<file path="config.mk">
export PLATFORM = asap7
export DESIGN_NAME = mem_port_arbiter
export DESIGN_NICKNAME = d
export VERILOG_FILES = /design/src/rtl/pipe_mem_pkg.sv /design/src/rtl/fetch_buf1.sv /design/src/rtl/mem_port_arbiter.sv
export SDC_FILE = /design/constraint.sdc
export NUM_CORES = 1
export LEC_CHECK = 0
export ABC_AREA = 1
export BUFFER_PORTS_ARGS = -buffer_cell BUFx4_ASAP7_75t_R
export CAP_MARGIN = 15
export CORE_MARGIN = 2
export CORE_UTILIZATION = 39
export CORNER = WC
export CTS_BUF_LIST = BUFx2_ASAP7_75t_R
export CTS_CLUSTER_DIAMETER = 25
export DETAILED_ROUTE_END_ITERATION = 12
export SYNTH_ARGS = -nofsm -noshare
export SYNTH_HDL_FRONTEND = slang
export SYNTH_SLANG_ARGS = --single-unit
</file>
<file path="constraint.sdc">
# times in ps, capacitances in fF
create_clock -name clk -period 560 [get_ports clk]
set_input_delay 112 -clock clk [delete_from_list [all_inputs] [get_ports clk]]
set_output_delay 112 -clock clk [all_outputs]
set_load 5 [all_outputs]
</file>
<file path="src/rtl/pipe_mem_pkg.sv">
// Shared types and helpers for the instruction/data memory port arbiter.
package pipe_mem_pkg;

  typedef enum logic [1:0] {
    IDLE  = 2'd0,
    ISSUE = 2'd1,
    WAIT  = 2'd2,
    DONE  = 2'd3
  } arb_state_e;

  localparam logic OWN_IF   = 1'b0;
  localparam logic OWN_DATA = 1'b1;

  // Wide enough to hold any value 0..mem_lat.
  function automatic int cnt_width(input int mem_lat);
    return $clog2(mem_lat + 1);
  endfunction

endpackage

</file>
<file path="src/rtl/fetch_buf1.sv">
// One-entry fetch buffer: remembers the last completed fetch so a frozen
// front end can re-read it without touching memory.
module fetch_buf1 #(
  parameter int ADDR_W = 32,
  parameter int DATA_W = 32
) (
  input  logic              clk,
  input  logic              reset,
  input  logic              fill,
  input  logic [ADDR_W-1:0] fill_addr,
  input  logic [DATA_W-1:0] fill_data,
  input  logic              lookup_req,
  input  logic [ADDR_W-1:0] lookup_addr,
  input  logic              flush,
  output logic              hit,
  output logic [DATA_W-1:0] hit_data
);

  logic              buf_valid_q, buf_valid_d;
  logic [ADDR_W-1:0] buf_addr_q, buf_addr_d;
  logic [DATA_W-1:0] buf_data_q, buf_data_d;

  assign hit      = buf_valid_q & lookup_req & (lookup_addr == buf_addr_q) & ~flush;
  assign hit_data = buf_data_q;

  always_comb begin
    buf_valid_d = buf_valid_q;
    buf_addr_d  = buf_addr_q;
    buf_data_d  = buf_data_q;
    if (fill) begin
      buf_valid_d = 1'b1;
      buf_addr_d  = fill_addr;
      buf_data_d  = fill_data;
    end else if (flush | (lookup_req & (lookup_addr != buf_addr_q))) begin
      // Any redirect or move to a new address makes the entry stale.
      buf_valid_d = 1'b0;
    end
  end

  always_ff @(posedge clk) begin
    if (reset) begin
      buf_valid_q <= 1'b0;
      buf_addr_q  <= '0;
      buf_data_q  <= '0;
    end else begin
      buf_valid_q <= buf_valid_d;
      buf_addr_q  <= buf_addr_d;
      buf_data_q  <= buf_data_d;
    end
  end

endmodule

</file>
<file path="src/rtl/mem_port_arbiter.sv">
// Shares a single-port fixed-latency memory between instruction fetch and
// MEM-stage data access; data wins, every access runs IDLE->ISSUE->WAIT->DONE.
module mem_port_arbiter
  import pipe_mem_pkg::*;
#(
  parameter int MEM_LAT = 2,
  parameter int ADDR_W  = 32,
  parameter int DATA_W  = 32
) (
  input  logic              clk,
  input  logic              reset,
  input  logic              if_req,
  input  logic [ADDR_W-1:0] if_addr,
  input  logic              if_flush,
  output logic              if_valid,
  output logic [DATA_W-1:0] if_rdata,
  output logic              stall_if,
  input  logic              dm_req,
  input  logic              dm_wen,
  input  logic [ADDR_W-1:0] dm_addr,
  input  logic [DATA_W-1:0] dm_wdata,
  output logic              dm_valid,
  output logic [DATA_W-1:0] dm_rdata,
  output logic              stall_mem,
  output logic              mem_en,
  output logic              mem_we,
  output logic [ADDR_W-1:0] mem_addr,
  output logic [DATA_W-1:0] mem_wdata,
  input  logic [DATA_W-1:0] mem_rdata
);

  localparam int CNT_W = cnt_width(MEM_LAT);

  arb_state_e        state_q, state_d;
  logic [CNT_W-1:0]  cnt_q, cnt_d;
  logic              owner_q, owner_d;
  logic              cancel_q, cancel_d;
  logic              wen_q, wen_d;
  logic [ADDR_W-1:0] mem_addr_q, mem_addr_d;
  logic [DATA_W-1:0] mem_wdata_q, mem_wdata_d;
  logic [DATA_W-1:0] dm_rdata_q, dm_rdata_d;
  logic [DATA_W-1:0] if_rdata_q, if_rdata_d;

  logic              buf_hit;
  logic [DATA_W-1:0] buf_data;
  logic              buf_fill;
  logic              fetch_pending;

  fetch_buf1 #(
    .ADDR_W(ADDR_W),
    .DATA_W(DATA_W)
  ) u_fetch_buf (
    .clk        (clk),
    .reset      (reset),
    .fill       (buf_fill),
    .fill_addr  (mem_addr_q),
    .fill_data  (mem_rdata),
    .lookup_req (if_req),
    .lookup_addr(if_addr),
    .flush      (if_flush),
    .hit        (buf_hit),
    .hit_data   (buf_data)
  );

  assign fetch_pending = if_req & ~if_flush & ~buf_hit;

  always_comb begin
    state_d     = state_q;
    cnt_d       = cnt_q;
    owner_d     = owner_q;
    cancel_d    = cancel_q;
    wen_d       = wen_q;
    mem_addr_d  = mem_addr_q;
    mem_wdata_d = mem_wdata_q;
    dm_rdata_d  = dm_rdata_q;
    if_rdata_d  = if_rdata_q;
    buf_fill    = 1'b0;
    mem_en      = 1'b0;
    mem_we      = 1'b0;
    dm_valid    = 1'b0;
    dm_rdata    = dm_rdata_q;
    // A buffer hit is served in any state, independent of the memory FSM.
    if_valid    = buf_hit;
    if_rdata    = buf_hit ? buf_data : if_rdata_q;

    unique case (state_q)
      IDLE: begin
        cancel_d = 1'b0;
        if (dm_req) begin
          mem_addr_d  = dm_addr;
          mem_wdata_d = dm_wdata;
          wen_d       = dm_wen;
          owner_d     = OWN_DATA;
          state_d     = ISSUE;
        end else if (fetch_pending) begin
          mem_addr_d = if_addr;
          wen_d      = 1'b0;
          owner_d    = OWN_IF;
          state_d    = ISSUE;
        end
      end
      ISSUE: begin
        mem_en  = 1'b1;
        mem_we  = wen_q;
        cnt_d   = CNT_W'(MEM_LAT - 1);
        state_d = (MEM_LAT == 1) ? DONE : WAIT;
        if ((owner_q == OWN_IF) && if_flush) cancel_d = 1'b1;
      end
      WAIT: begin
        cnt_d = cnt_q - CNT_W'(1);
        if (cnt_q == CNT_W'(1)) state_d = DONE;
        if ((owner_q == OWN_IF) && if_flush) cancel_d = 1'b1;
      end
      DONE: begin
        state_d = IDLE;
        if (owner_q == OWN_DATA) begin
          dm_valid = 1'b1;
          if (!wen_q) begin
            dm_rdata   = mem_rdata;
            dm_rdata_d = mem_rdata;
          end
        end else if (!cancel_q && !if_flush) begin
          if_valid   = 1'b1;
          if_rdata   = mem_rdata;
          if_rdata_d = mem_rdata;
          buf_fill   = 1'b1;
        end
      end
      default: state_d = IDLE;
    endcase
  end

  assign mem_addr  = mem_addr_q;
  assign mem_wdata = mem_wdata_q;
  assign stall_mem = dm_req & ~dm_valid;
  assign stall_if  = if_req & ~if_valid & ~if_flush;

  always_ff @(posedge clk) begin
    if (reset) begin
      state_q     <= IDLE;
      cnt_q       <= '0;
      owner_q     <= OWN_IF;
      cancel_q    <= 1'b0;
      wen_q       <= 1'b0;
      mem_addr_q  <= '0;
      mem_wdata_q <= '0;
      dm_rdata_q  <= '0;
      if_rdata_q  <= '0;
    end else begin
      state_q     <= state_d;
      cnt_q       <= cnt_d;
      owner_q     <= owner_d;
      cancel_q    <= cancel_d;
      wen_q       <= wen_d;
      mem_addr_q  <= mem_addr_d;
      mem_wdata_q <= mem_wdata_d;
      dm_rdata_q  <= dm_rdata_d;
      if_rdata_q  <= if_rdata_d;
    end
  end

endmodule

</file>
-- After elaboration in Yosys (flattened, before gate mapping)
Cells that the tools add are included.
- register bits: 200
- input bits: 134
- $add $sub $neg: 1
- equal/unequal tests: 9
- multiplexer cells: 31
- bitwise logic cells: 15
- reduce and logical (&&, ||, !) cells: 15
- operator list (cell ; number):
    $mux 32 ; 9
    $eq 32x32->1 ; 1
    $ne 32x32->1 ; 1
    $mux 1 ; 16
    $and 1x1->1 ; 9
    $pmux 2 s4 ; 1
    $reduce_and 2->1 ; 4
    $reduce_bool 2->1 ; 4
    $mux 2 ; 3
    $not 1->1 ; 5
    $eq 2x1->1 const B ; 2
    $eq 2x2->1 const B ; 2
    $pmux 2 s2 ; 1
    $ne 3x3->1 const B ; 1
    $reduce_and 3->1 ; 1
    $logic_and 1x1->1 ; 2
    $logic_not 1->1 ; 2
    $logic_not 2->1 ; 1
    $ne 2x1->1 const B ; 1
    $ne 2x2->1 const B ; 1
    $pmux 1 s2 ; 1
    $reduce_or 2->1 ; 1
    $sub 2x1->2 const B ; 1
    $or 1x1->1 ; 1

-- Logic depth before layout (Yosys ltp)
Gate-level depths: netlist of the first run.
- word-level depth: 9
- mapped depth: 11
- gate-level depth less buffers: 10

-- Modules after synthesis
Synthesis of the first run repeated with hierarchy kept, for this count alone.
- cell total of the unflattened synthesis: 1281
- area, all modules: 162.844 um2
- modules (own cells, without submodules) (module ; instances ; cells an instance ; area each (um2) ; sequential area each (um2)):
    mem_port_arbiter ; 1 ; 934 ; 116.465 ; 39.366
    fetch_buf1 ; 1 ; 347 ; 46.379 ; 18.954

-- Least setup slack after synthesis of the first run
Ideal clock, no wire load.
- path kind: in2out
- start point: input port if_flush
- end point: output port if_valid
- arrival: 374.0 ps
- data required time: 448.0 ps
- setup slack: 74.0 ps
- stages on the path: 6
- buffers on the path: 1
- cells stage by stage: INVx1 -> AND3x1 -> AND2x2 -> BUFx2 -> INVx1 -> NAND2x1
- word-level cells in the longest chain between the ends: 5
- elaborated cells on any way between the ends: 7
- those cells by class: 3 x mux; 2 x bitwise; 2 x reduce/logical
- ends and longest elaborated chain (what ; line ; source):
    start, declared ; mem_port_arbiter.sv:14 ; input logic if_flush,
    $not 1->1 / $logic_not 1->1 (equally long branches) ; fetch_buf1.sv:23, mem_port_arbiter.sv:122 ;
    $and 1x1->1 / $logic_and 1x1->1 (equally long branches) ; fetch_buf1.sv:23, mem_port_arbiter.sv:122 ;
    $mux 1 ; mem_port_arbiter.sv:122 ; end else if (!cancel_q && !if_flush) begin
    $mux 1 ; mem_port_arbiter.sv:116 ; if (owner_q == OWN_DATA) begin
    $mux 1 (*) ; mem_port_arbiter.sv:86 ; unique case (state_q)
    end, declared ; mem_port_arbiter.sv:15 ; output logic if_valid,
Mark *: on every way between the ends. The rest lies on a longest branch, timed or not.

-- Worst setup path after layout of the first run
- start point: register u_fetch_buf.buf_addr_q[17]
- end point: output port stall_if
- word-level cells in the longest chain between the ends: 9
- ends and longest elaborated chain (what ; line ; source):
    start, declared ; fetch_buf1.sv:20 ; logic [ADDR_W-1:0] buf_addr_q, buf_addr_d;
    start signal, assigned ; fetch_buf1.sv:47 ; buf_addr_q <= buf_addr_d;
    $eq 32x32->1 (*) ; fetch_buf1.sv:23 ; assign hit = buf_valid_q & lookup_req & (lookup_addr == buf_addr_q) & ~flush;
    $and 1x1->1 (*) (2 in series) ; fetch_buf1.sv:23 ;
    $mux 1 ; mem_port_arbiter.sv:122 ;
    $mux 1 ; mem_port_arbiter.sv:116 ;
    $mux 1 (*) ; mem_port_arbiter.sv:86 ;
    $not 1->1 (*) ; mem_port_arbiter.sv:136 ; assign stall_if = if_req & ~if_valid & ~if_flush;
    $and 1x1->1 (*) (2 in series) ; mem_port_arbiter.sv:136 ;
    end, declared ; mem_port_arbiter.sv:17 ; output logic stall_if,
Marked as above.

==> results_dict.tcl, run 1 <==
set metrics [dict create \
    fill_cells 1544 \
    hpwl_um 2230 \
    grt-ovfl-total 0 \
    fmax_ghz 1.66 \
    clk_path_buf_depth 2 \
    failed_checks "negative setup slack" \
    syn-cell-area_um2 115 \
    max-slew-margin-rel 0.0900 \
    setup_violations 66 \
    max_slew.worst_pin.slew_ps 291 \
    fin_crit_ps 601 \
    hold_viol 0 \
    seq_area_frac_synth 0.426 \
    placed_cells 1241 \
    synth_fp_nets 1024 \
    vias 8825 \
    numCtsBuffers 17 \
    power_switching_mw 0.262 \
    rsz0062_at_grt "yes" \
    yosys.area_share.xor_xnor 0.0460 \
    die_w_um 21.2 \
    finalCritPeriodShare 1.07 \
    end_kind "output pin" \
    synth-main-ff-cell "DFFHQNx1" \
    drive_above_1_share 0.552 \
    wl_per_cell_um 2.30 \
    min_path_cells 3 \
    cts.clk_slew.worst_paths_ps 73 \
    min_to "wen_q" \
    wl_m2_um 1220 \
    drc 0 \
    die-area_um2 448 \
    synth_compound_area_frac 0.266 \
    final_max_slew_viol_count 0 \
    status "finished, violations left" \
    vias_per_cell 6.33 \
    reg2reg_to "mem_addr[3]" \
    synth.avg_cell_area_um2 0.129 \
    cts.sinks 168 \
    power.density_nw_per_um2 4520 \
    rows 62 \
    synthArstFlopShare 0 \
    layout_commonest_cell "BUFx4" \
    io-pin-count 268 \
    root_buffer "BUFx2" \
    setup_slack_ps -41.1 \
    io_buffers 267 \
    core_area_um2 286 \
    synthSimpleGateAreaFrac 0.187 \
    m3_length_um 1450 \
    ir_worst_vdd_uv 1310 \
    synthAdderAreaFrac 0 \
    reg2reg_slack_ps 61 \
    p_clk_frac 0.198 \
    startpoint_type "flop" \
    final_cell_mix "201 x BUFx4, 168 x DFFHQNx1, 130 x AO21x1" \
    hold_path_class "primary input to flop" \
    drtIter0Drc 115 \
    fin_cells 1394 \
    max_cap_violations 0 \
    synthCells 890 \
    min_from "dm_wen" \
    start_util 0.402 \
    worstSkewPairLatency_ps 134 \
    r2r-start "u_fetch_buf.buf_addr_q[17]" \
    cts_tree "built" \
    gp_congestion 0.554 \
    fin_tns_setup_ps -1586 \
    cp.required_ps 448 \
    synth_comb_area_leader "compound AO/OA/AOI/OAI gates" \
    clock_skew_ps 16.0 \
    internal-power_mw 0.483 \
    critical_path.max_fanout 2 \
    critPathKind "flop to output pin" \
    swShare 0.350 \
    drt_pass1_iterations 4 \
    synth_cell_types 20 \
    groute.usage.overall 0.0841 \
    crit_arrival_ps 489 \
    grt_pass1_vias 8193 \
    grt_max_degree 71 \
    postRouteAntennaNets 0 \
    ys_seq_elements 168 \
    synth_warnings 1 \
    wl_m4_um 303 \
    cellLeakagePower_nw 2840 \
    routed_wl_um 3210 \
    p_comb_frac 0.359 \
    rr_worst_depth 12 \
    area_growth_pct 43.9 \
    fin_nets 1392 \
    pwr-share-seq 0.443 \
    die_h_um 21.2 \
    n_antenna_cell 0 \
    whs_ps 16.2 \
    htree_levels 4 \
    grt_pass1_wl_um 4760 \
]
-- state kept, by name, summed over array words and instances, names as in the netlist --
name,count
if_rdata_q,32
u_fetch_buf.buf_addr_q,32
owner_q,1
wen_q,1
dm_rdata_q,32
cancel_q,1
u_fetch_buf.buf_valid_q,1
cnt_q,2
mem_addr,32
mem_wdata,32
state_q,2
-- power by group through the flow --
stage               clock (mW)  sequential [mW]  combinational, mW
floorplan                    0            0.342              0.175
global placement             0            0.343              0.249
detailed placement           0            0.343              0.249
CTS                      0.152            0.331              0.265
global route             0.161            0.333              0.281
finish                   0.148            0.331              0.268
-- worst max-delay path by stage --
stage | start | end | slack [ps] | cells past startpoint
after floorplan | if_flush | if_valid | 74 | 6
after global placement | if_flush | if_rdata[14] | 34 | 8
after detailed placement | if_flush | if_rdata[12] | 28 | 8
after CTS | u_fetch_buf.buf_addr_q[17] | stall_if | -53 | 9
after global routing | u_fetch_buf.buf_addr_q[6] | stall_if | -75 | 9
final | u_fetch_buf.buf_addr_q[17] | stall_if | -41 | 9
-- area by class of cell --
| cell class | instances | area, um^2 | share of cell area |
|---|---|---|---|
| Clock buffer | 17 | 1.24 | 0.00749 |
| Clock inverter | 14 | 2.36 | 0.0143 |
| Inverter | 78 | 3.51 | 0.0212 |
| Multi-Input combinational cell | 581 | 60.5 | 0.366 |
| Sequential cell | 168 | 49.0 | 0.296 |
| Tap cell | 124 | 3.62 | 0.0219 |
| Timing Repair Buffer | 412 | 45.1 | 0.273 |
-- synthesized netlist by cell type, types with 2 or more instances --
master,count,share of area
DFFHQNx1,168,0.43
AO21x1,130,0.099
AND2x2,101,0.077
NOR2x1,80,0.061
INVx1,77,0.029
AOI21x1,70,0.071
OA21x2,65,0.058
NAND2x1,56,0.043
BUFx2,50,0.032
OAI21x1,35,0.036
XOR2x2,32,0.045
BUFx3,7,0.0053
BUFx6f,6,0.0076
AND3x1,5,0.0038
OA211x2,2,0.0020
OR3x1,2,0.0015
-- logic make-up after synthesis --
| group | after synthesis |
|---|---|
| compound gates | 303 |
| xor+xnor | 33 |
| buf+inv | 141 |
| flops | 168 |
| simple gates | 245 |
-- routing by layer --
layer,share of wire,track usage
M3,0.45,0.158
M4,0.095,0.0415
M2,0.38,0.176
M6,0,0
M7,0,0
M5,0.071,0.0376
-- critical path, stage by stage, from the launching register on --
cell	delay, ps
DFFHQNx1	103
XOR2x2	51
NAND2x1	23
NOR2x1	21
NAND2x1	26
NOR2x1	29
NAND2x1	28
OAI21x1	22
NOR2x1	21
BUFx6f	32
-- through the flow --
stage,util,cell area (um^2),power [mW],setup slack [ps]
floorplan,-,115,0.517,74.0
global placement,0.501,143,0.591,34.0
detailed placement,0.501,143,0.592,27.9
CTS,0.559,160,0.748,-52.7
global route,0.579,165,0.774,-74.6
finish,0.579,165,0.748,-41.1
-- timing repair --
item	CTS	global route
endpoints found under the hold margin	6	25
resized for setup	219	49
setup buffers	49	37
setup endpoints to repair	66	66
hold buffers	6	25
pin swaps	21	36
cloned	12	1
(Power assumes the default switching activity.)
==> run 2: changes to the inputs <==
--- a/config.mk
+++ b/config.mk
@@ -9,11 +9,11 @@
 export BUFFER_PORTS_ARGS = -buffer_cell BUFx4_ASAP7_75t_R
 export CAP_MARGIN = 15
 export CORE_MARGIN = 2
-export CORE_UTILIZATION = 39
+export CORE_UTILIZATION = 30
 export CORNER = WC
-export CTS_BUF_LIST = BUFx2_ASAP7_75t_R
 export CTS_CLUSTER_DIAMETER = 25
 export DETAILED_ROUTE_END_ITERATION = 12
+export SKIP_LAST_GASP = 1
 export SYNTH_ARGS = -nofsm -noshare
 export SYNTH_HDL_FRONTEND = slang
 export SYNTH_SLANG_ARGS = --single-unit
==> results_dict.tcl, run 2 (same netlist as run 1, synthesis figures left out) <==
set metrics [dict create \
    grt-ovfl-total 0 \
    multi_input_area_um2 58.9 \
    io-pin-count 268 \
    rsz0062_at_grt "yes" \
    max-slew-margin-rel 0.310 \
    clock_skew_ps 9.23 \
    path_buf_inv 1 \
    crit_family "simple AND/OR/NAND/NOR gates" \
    rows 71 \
    critPathKind "flop to output pin" \
    cp.depth 9 \
    n_antenna_cell 0 \
    top_layer "M5" \
    area_growth_pct 40.4 \
    drt_pass1_iterations 4 \
    cellLeakagePower_nw 2700 \
    fill_cells 1838 \
    htree_levels 4 \
    cp.required_ps 448 \
    numCtsBuffers 17 \
    critPathMaxStageDelay_ps 90 \
    worstSkewPairLatency_ps 129 \
    end_kind "output pin" \
    cts.sinks 168 \
    fmax_ghz 1.69 \
    die-area_um2 556 \
    start_util 0.308 \
    drc 0 \
    finalCritPeriodShare 1.06 \
    hold_path_class "primary input to flop" \
    failed_checks "negative setup slack" \
    grt_pass1_wl_um 4560 \
    seq_area_um2 49.0 \
    status "finished, violations left" \
    wl_per_cell_um 2.36 \
    layout_commonest_cell "BUFx4" \
    setup_violations 66 \
    fin_crit_ps 593 \
    hold_viol 0 \
    final_cell_mix "224 x BUFx4, 168 x DFFHQNx1, 130 x AO21x1" \
    hold_buffers 0 \
    drive_above_1_share 0.509 \
    critical_path.max_fanout 2 \
    die_h_um 23.6 \
    vias 8617 \
    power.density_nw_per_um2 5470 \
    wl_m2_um 1230 \
    setup_slack_ps -32.9 \
    vias_per_cell 6.35 \
    hpwl_um 2330 \
    groute.usage.overall 0.0654 \
    path_cells "XOR2x2 > NAND2x1 > NOR2x1 > NAND2x1 > NOR2x1 > NAND2x1 > OAI21x1 > NOR2x1 > BUFx6f" \
    wl_m4_um 318 \
    gp_congestion 0.539 \
    cts_tree "built" \
    die_w_um 23.6 \
    min_path_cells 2 \
    rr_worst_depth 13 \
    final_max_slew_viol_count 0 \
    grt_max_degree 61 \
    max_slew.worst_pin.slew_ps 221 \
    crit_arrival_ps 481 \
    ir_worst_vdd_uv 2240 \
    io_buffers 267 \
    cp_slowest_cell "DFFHQNx1" \
    startpoint_type "flop" \
    whs_ps 24.4 \
    m3_length_um 1450 \
    postRouteAntennaNets 0 \
    drtIter0Drc 115 \
    fin_util 0.432 \
    grt_pass1_vias 7699 \
    root_buffer "BUFx4" \
    fin_nets 1335 \
    max_cap_violations 0 \
    clk_path_buf_depth 2 \
    routed_wl_um 3210 \
    core_area_um2 374 \
    cts.clk_slew.worst_paths_ps 28 \
]
[run 2: cell count changes in the layout (fill, tap and decap cells not counted), moves of 3 or more]
| cell | change |
|---|---|
| BUFx2 | -70 |
| NOR2x1 | +28 |
| NOR2x2 | -28 |
| BUFx4 | +23 |
| BUFx10 | +19 |
| BUFx6f | -17 |
| BUFx12f | -7 |
| BUFx24 | +4 |
| CKINVDCx5p33 | -3 |
[run 2: where the power goes]
group          leakage, nW  switching (mW)  total (mW)  internal [mW]
clock network          133           0.113       0.290          0.176
registers              438          0.0110       0.333          0.322
logic                 2130           0.139       0.259          0.118
[run 2: routing by layer]
metal | track usage | vias up
M1 | - | 3477
M2 | 0.136 | 4476
M3 | 0.122 | 482
M4 | 0.0365 | 182
M5 | 0.0289 | 0
M6 | 0 | 0
M7 | 0 | -
[run 2: cell type report]
class | instances | area share
clock buffer | 25 | 0.0354
clock inverter | 7 | 0.00578
inverter | 78 | 0.0218
multi-input combinational | 581 | 0.365
sequential | 168 | 0.304
tap | 142 | 0.0257
timing repair buffer | 355 | 0.243
[run 2: path summary, 6_finish.rpt]
check                                   from                          to  slack [ps]
setup / recovery  u_fetch_buf.buf_addr_q[25]                    stall_if         -33
hold / removal                         reset                mem_addr[26]          24
setup reg to reg  u_fetch_buf.buf_addr_q[25]                 mem_addr[8]          33
hold reg to reg   u_fetch_buf.buf_addr_q[16]  u_fetch_buf.buf_addr_q[16]          81
[run 2: through the flow]
stage / worst slack (ps) / TNS [ps] / total power, mW / area, um^2 / cells
CTS: -39.5 / -2271 / 0.879 / 152 / 1302
global placement: 25.5 / 0 / 0.592 / 144 / 1262
floorplan: 74.0 / 0 / 0.517 / 115 / 890
detailed placement: 21.4 / 0 / 0.592 / 144 / 1262
finish: -32.9 / -979 / 0.882 / 161 / 1356
global route: -57.0 / -2480 / 0.909 / 161 / 1356
[run 2: what timing repair did]
action                                  4_1_cts  5_1_grt
setup buffers                                 6       46
resized for setup                            19      142
endpoints found under the setup margin       66       66
pin swaps                                     7       22
cloned                                        2        8
==> run 3: changes to the inputs <==
--- a/config.mk
+++ b/config.mk
@@ -9,10 +9,11 @@
 export BUFFER_PORTS_ARGS = -buffer_cell BUFx4_ASAP7_75t_R
 export CAP_MARGIN = 15
 export CORE_MARGIN = 2
-export CORE_UTILIZATION = 30
+export CORE_UTILIZATION = 53
 export CORNER = WC
 export CTS_CLUSTER_DIAMETER = 25
 export DETAILED_ROUTE_END_ITERATION = 12
+export PLACE_DENSITY = 0.82
 export SKIP_LAST_GASP = 1
 export SYNTH_ARGS = -nofsm -noshare
 export SYNTH_HDL_FRONTEND = slang
==> results_dict.tcl, run 3 (same netlist as run 1, synthesis figures left out) <==
set metrics [dict create \
    root_buffer "BUFx4" \
    wl_m2_um 1010 \
    fin_crit_ps 579 \
    critical_path.max_fanout 16 \
    path_buf_inv 2 \
    wl_m4_um 297 \
    die_h_um 18.7 \
    reg2reg_slack_ps 71 \
    max_slew.worst_pin.slew_ps 197 \
    min_path_cells 2 \
    cp.required_ps 448 \
    clk_path_buf_depth 2 \
    cts_tree "built" \
    failed_checks "negative setup slack" \
    power.density_nw_per_um2 5290 \
    final_cell_mix "244 x BUFx4, 168 x DFFHQNx1, 130 x AO21x1" \
    fin_nets 1307 \
    fmax_ghz 1.73 \
    drtIter0Drc 132 \
    htree_levels 4 \
    status "finished, violations left" \
    die-area_um2 351 \
    cp_slowest_cell "DFFHQNx1" \
    io-pin-count 268 \
    rsz0062_at_grt "yes" \
    die_w_um 18.7 \
    wl_per_cell_um 2.24 \
    setup_slack_ps -19.5 \
    routed_wl_um 2890 \
    end_kind "output pin" \
    groute.usage.overall 0.0972 \
    cp.depth 6 \
    multi_input_area_um2 58.5 \
    grt-ovfl-total 0 \
    rr_worst_depth 12 \
    crit_family "simple AND/OR/NAND/NOR gates" \
    cts.sinks 168 \
    gp_congestion 0.556 \
    hold_buffers 0 \
    clock_skew_ps 8.83 \
    vias 8547 \
    cellLeakagePower_nw 2460 \
    core_area_um2 209 \
    critPathMaxStageDelay_ps 87 \
    layout_commonest_cell "BUFx4" \
    startpoint_type "flop" \
    postRouteAntennaNets 0 \
    vias_per_cell 6.62 \
    ir_worst_vdd_uv 2520 \
    crit_arrival_ps 467 \
    cts.clk_slew.worst_paths_ps 28 \
    setup_violations 62 \
    drive_above_1_share 0.491 \
    final_max_slew_viol_count 0 \
    grt_max_degree 71 \
    hold_path_class "primary input to flop" \
    pre_cts_ws_ps 27.6 \
    worstSkewPairLatency_ps 124 \
    io_buffers 267 \
    critPathKind "flop to output pin" \
    numCtsBuffers 17 \
    drt_pass1_iterations 4 \
    seq_area_um2 49.0 \
    hold_viol 0 \
    grt_pass1_wl_um 4320 \
    rows 53 \
    area_growth_pct 35.0 \
    fin_util 0.741 \
    hpwl_um 2140 \
    finalCritPeriodShare 1.03 \
    cp_common_cell "NOR2x1" \
    max-slew-margin-rel 0.384 \
    path_cells "NOR2x1 > AND3x4 > BUFx12f > NOR2x1 > AO21x1 > BUFx4" \
    m3_length_um 1360 \
    max_cap_violations 0 \
    drc 0 \
    fill_cells 1067 \
    start_util 0.549 \
    n_antenna_cell 0 \
    grt_pass1_vias 8101 \
]
run 3: cell types whose count changed in the layout (fill, tap and decap cells not counted), moves of 2 or more:
| cell | delta |
|---|---|
| BUFx3 | +3 |
| NOR2x1 | +7 |
| BUFx12f | -4 |
| BUFx24 | -4 |
| CKINVDCx5p33 | +2 |
| BUFx5 | -2 |
| BUFx2 | -24 |
| BUFx6f | -31 |
| BUFx4f | +11 |
| BUFx4 | +20 |
| NOR2x2 | -7 |
| BUFx10 | -2 |
run 3: worst register-to-register path, stage by stage (launching register included):
cell	delay, ps
DFFHQNx1	90
XOR2x2	51
NAND2x1	21
NOR2x1	23
NAND2x1	25
NOR2x1	29
NAND2x1	28
OAI21x1	23
BUFx2	35
AOI21x1	26
BUFx3	61
NAND2x1	30
AOI21x1	20
run 3: path summary, 6_finish.rpt:
kind / from / to
max: state_q[0] / dm_rdata[5]
min: dm_wdata[9] / mem_wdata[9]
max reg2reg: u_fetch_buf.buf_addr_q[6] / mem_addr[19]
min reg2reg: u_fetch_buf.buf_addr_q[27] / u_fetch_buf.buf_addr_q[27]
run 3: where the power goes:
part	switching (mW)	internal [mW]	total, mW	leakage (nW)
Sequential	0.0108	0.321	0.333	438
Combinational	0.136	0.114	0.252	1930
Clock	0.115	0.120	0.235	98.9
run 3: repair_timing:
item	CTS	global route
setup endpoints to repair	66	66
cloned	7	1
gates resized for setup	60	34
setup buffers	14	14
pin swaps	16	6
run 3: metrics by stage:
step                power (mW)  setup TNS, ps  instance area [um^2]  cells  hold slack (ps)
floorplan                0.517              0                   115    890             78.7
global placement         0.587              0                   143   1224             80.3
detailed placement       0.588              0                   143   1224             81.3
CTS                      0.822           -795                   153   1277             30.3
global route             0.843          -1788                   155   1292             24.8
finish                   0.820           -645                   155   1292             33.4
run 3: layout make-up:
type,instances,area share
Tap cell,106,0.0199
Sequential cell,168,0.316
Clock buffer,20,0.0242
Clock inverter,12,0.0149
Multi-Input combinational cell,581,0.377
Inverter,78,0.0227
Timing Repair Buffer,327,0.225
run 3: per-layer routing:
layer	vias up	global-route usage	share of wire
M3	485	0.196	0.47
M2	4451	0.190	0.35
M4	190	0.0467	0.10
M6	0	0	0
M1	3421	-	-
M5	0	0.0442	0.077
M7	-	0	0
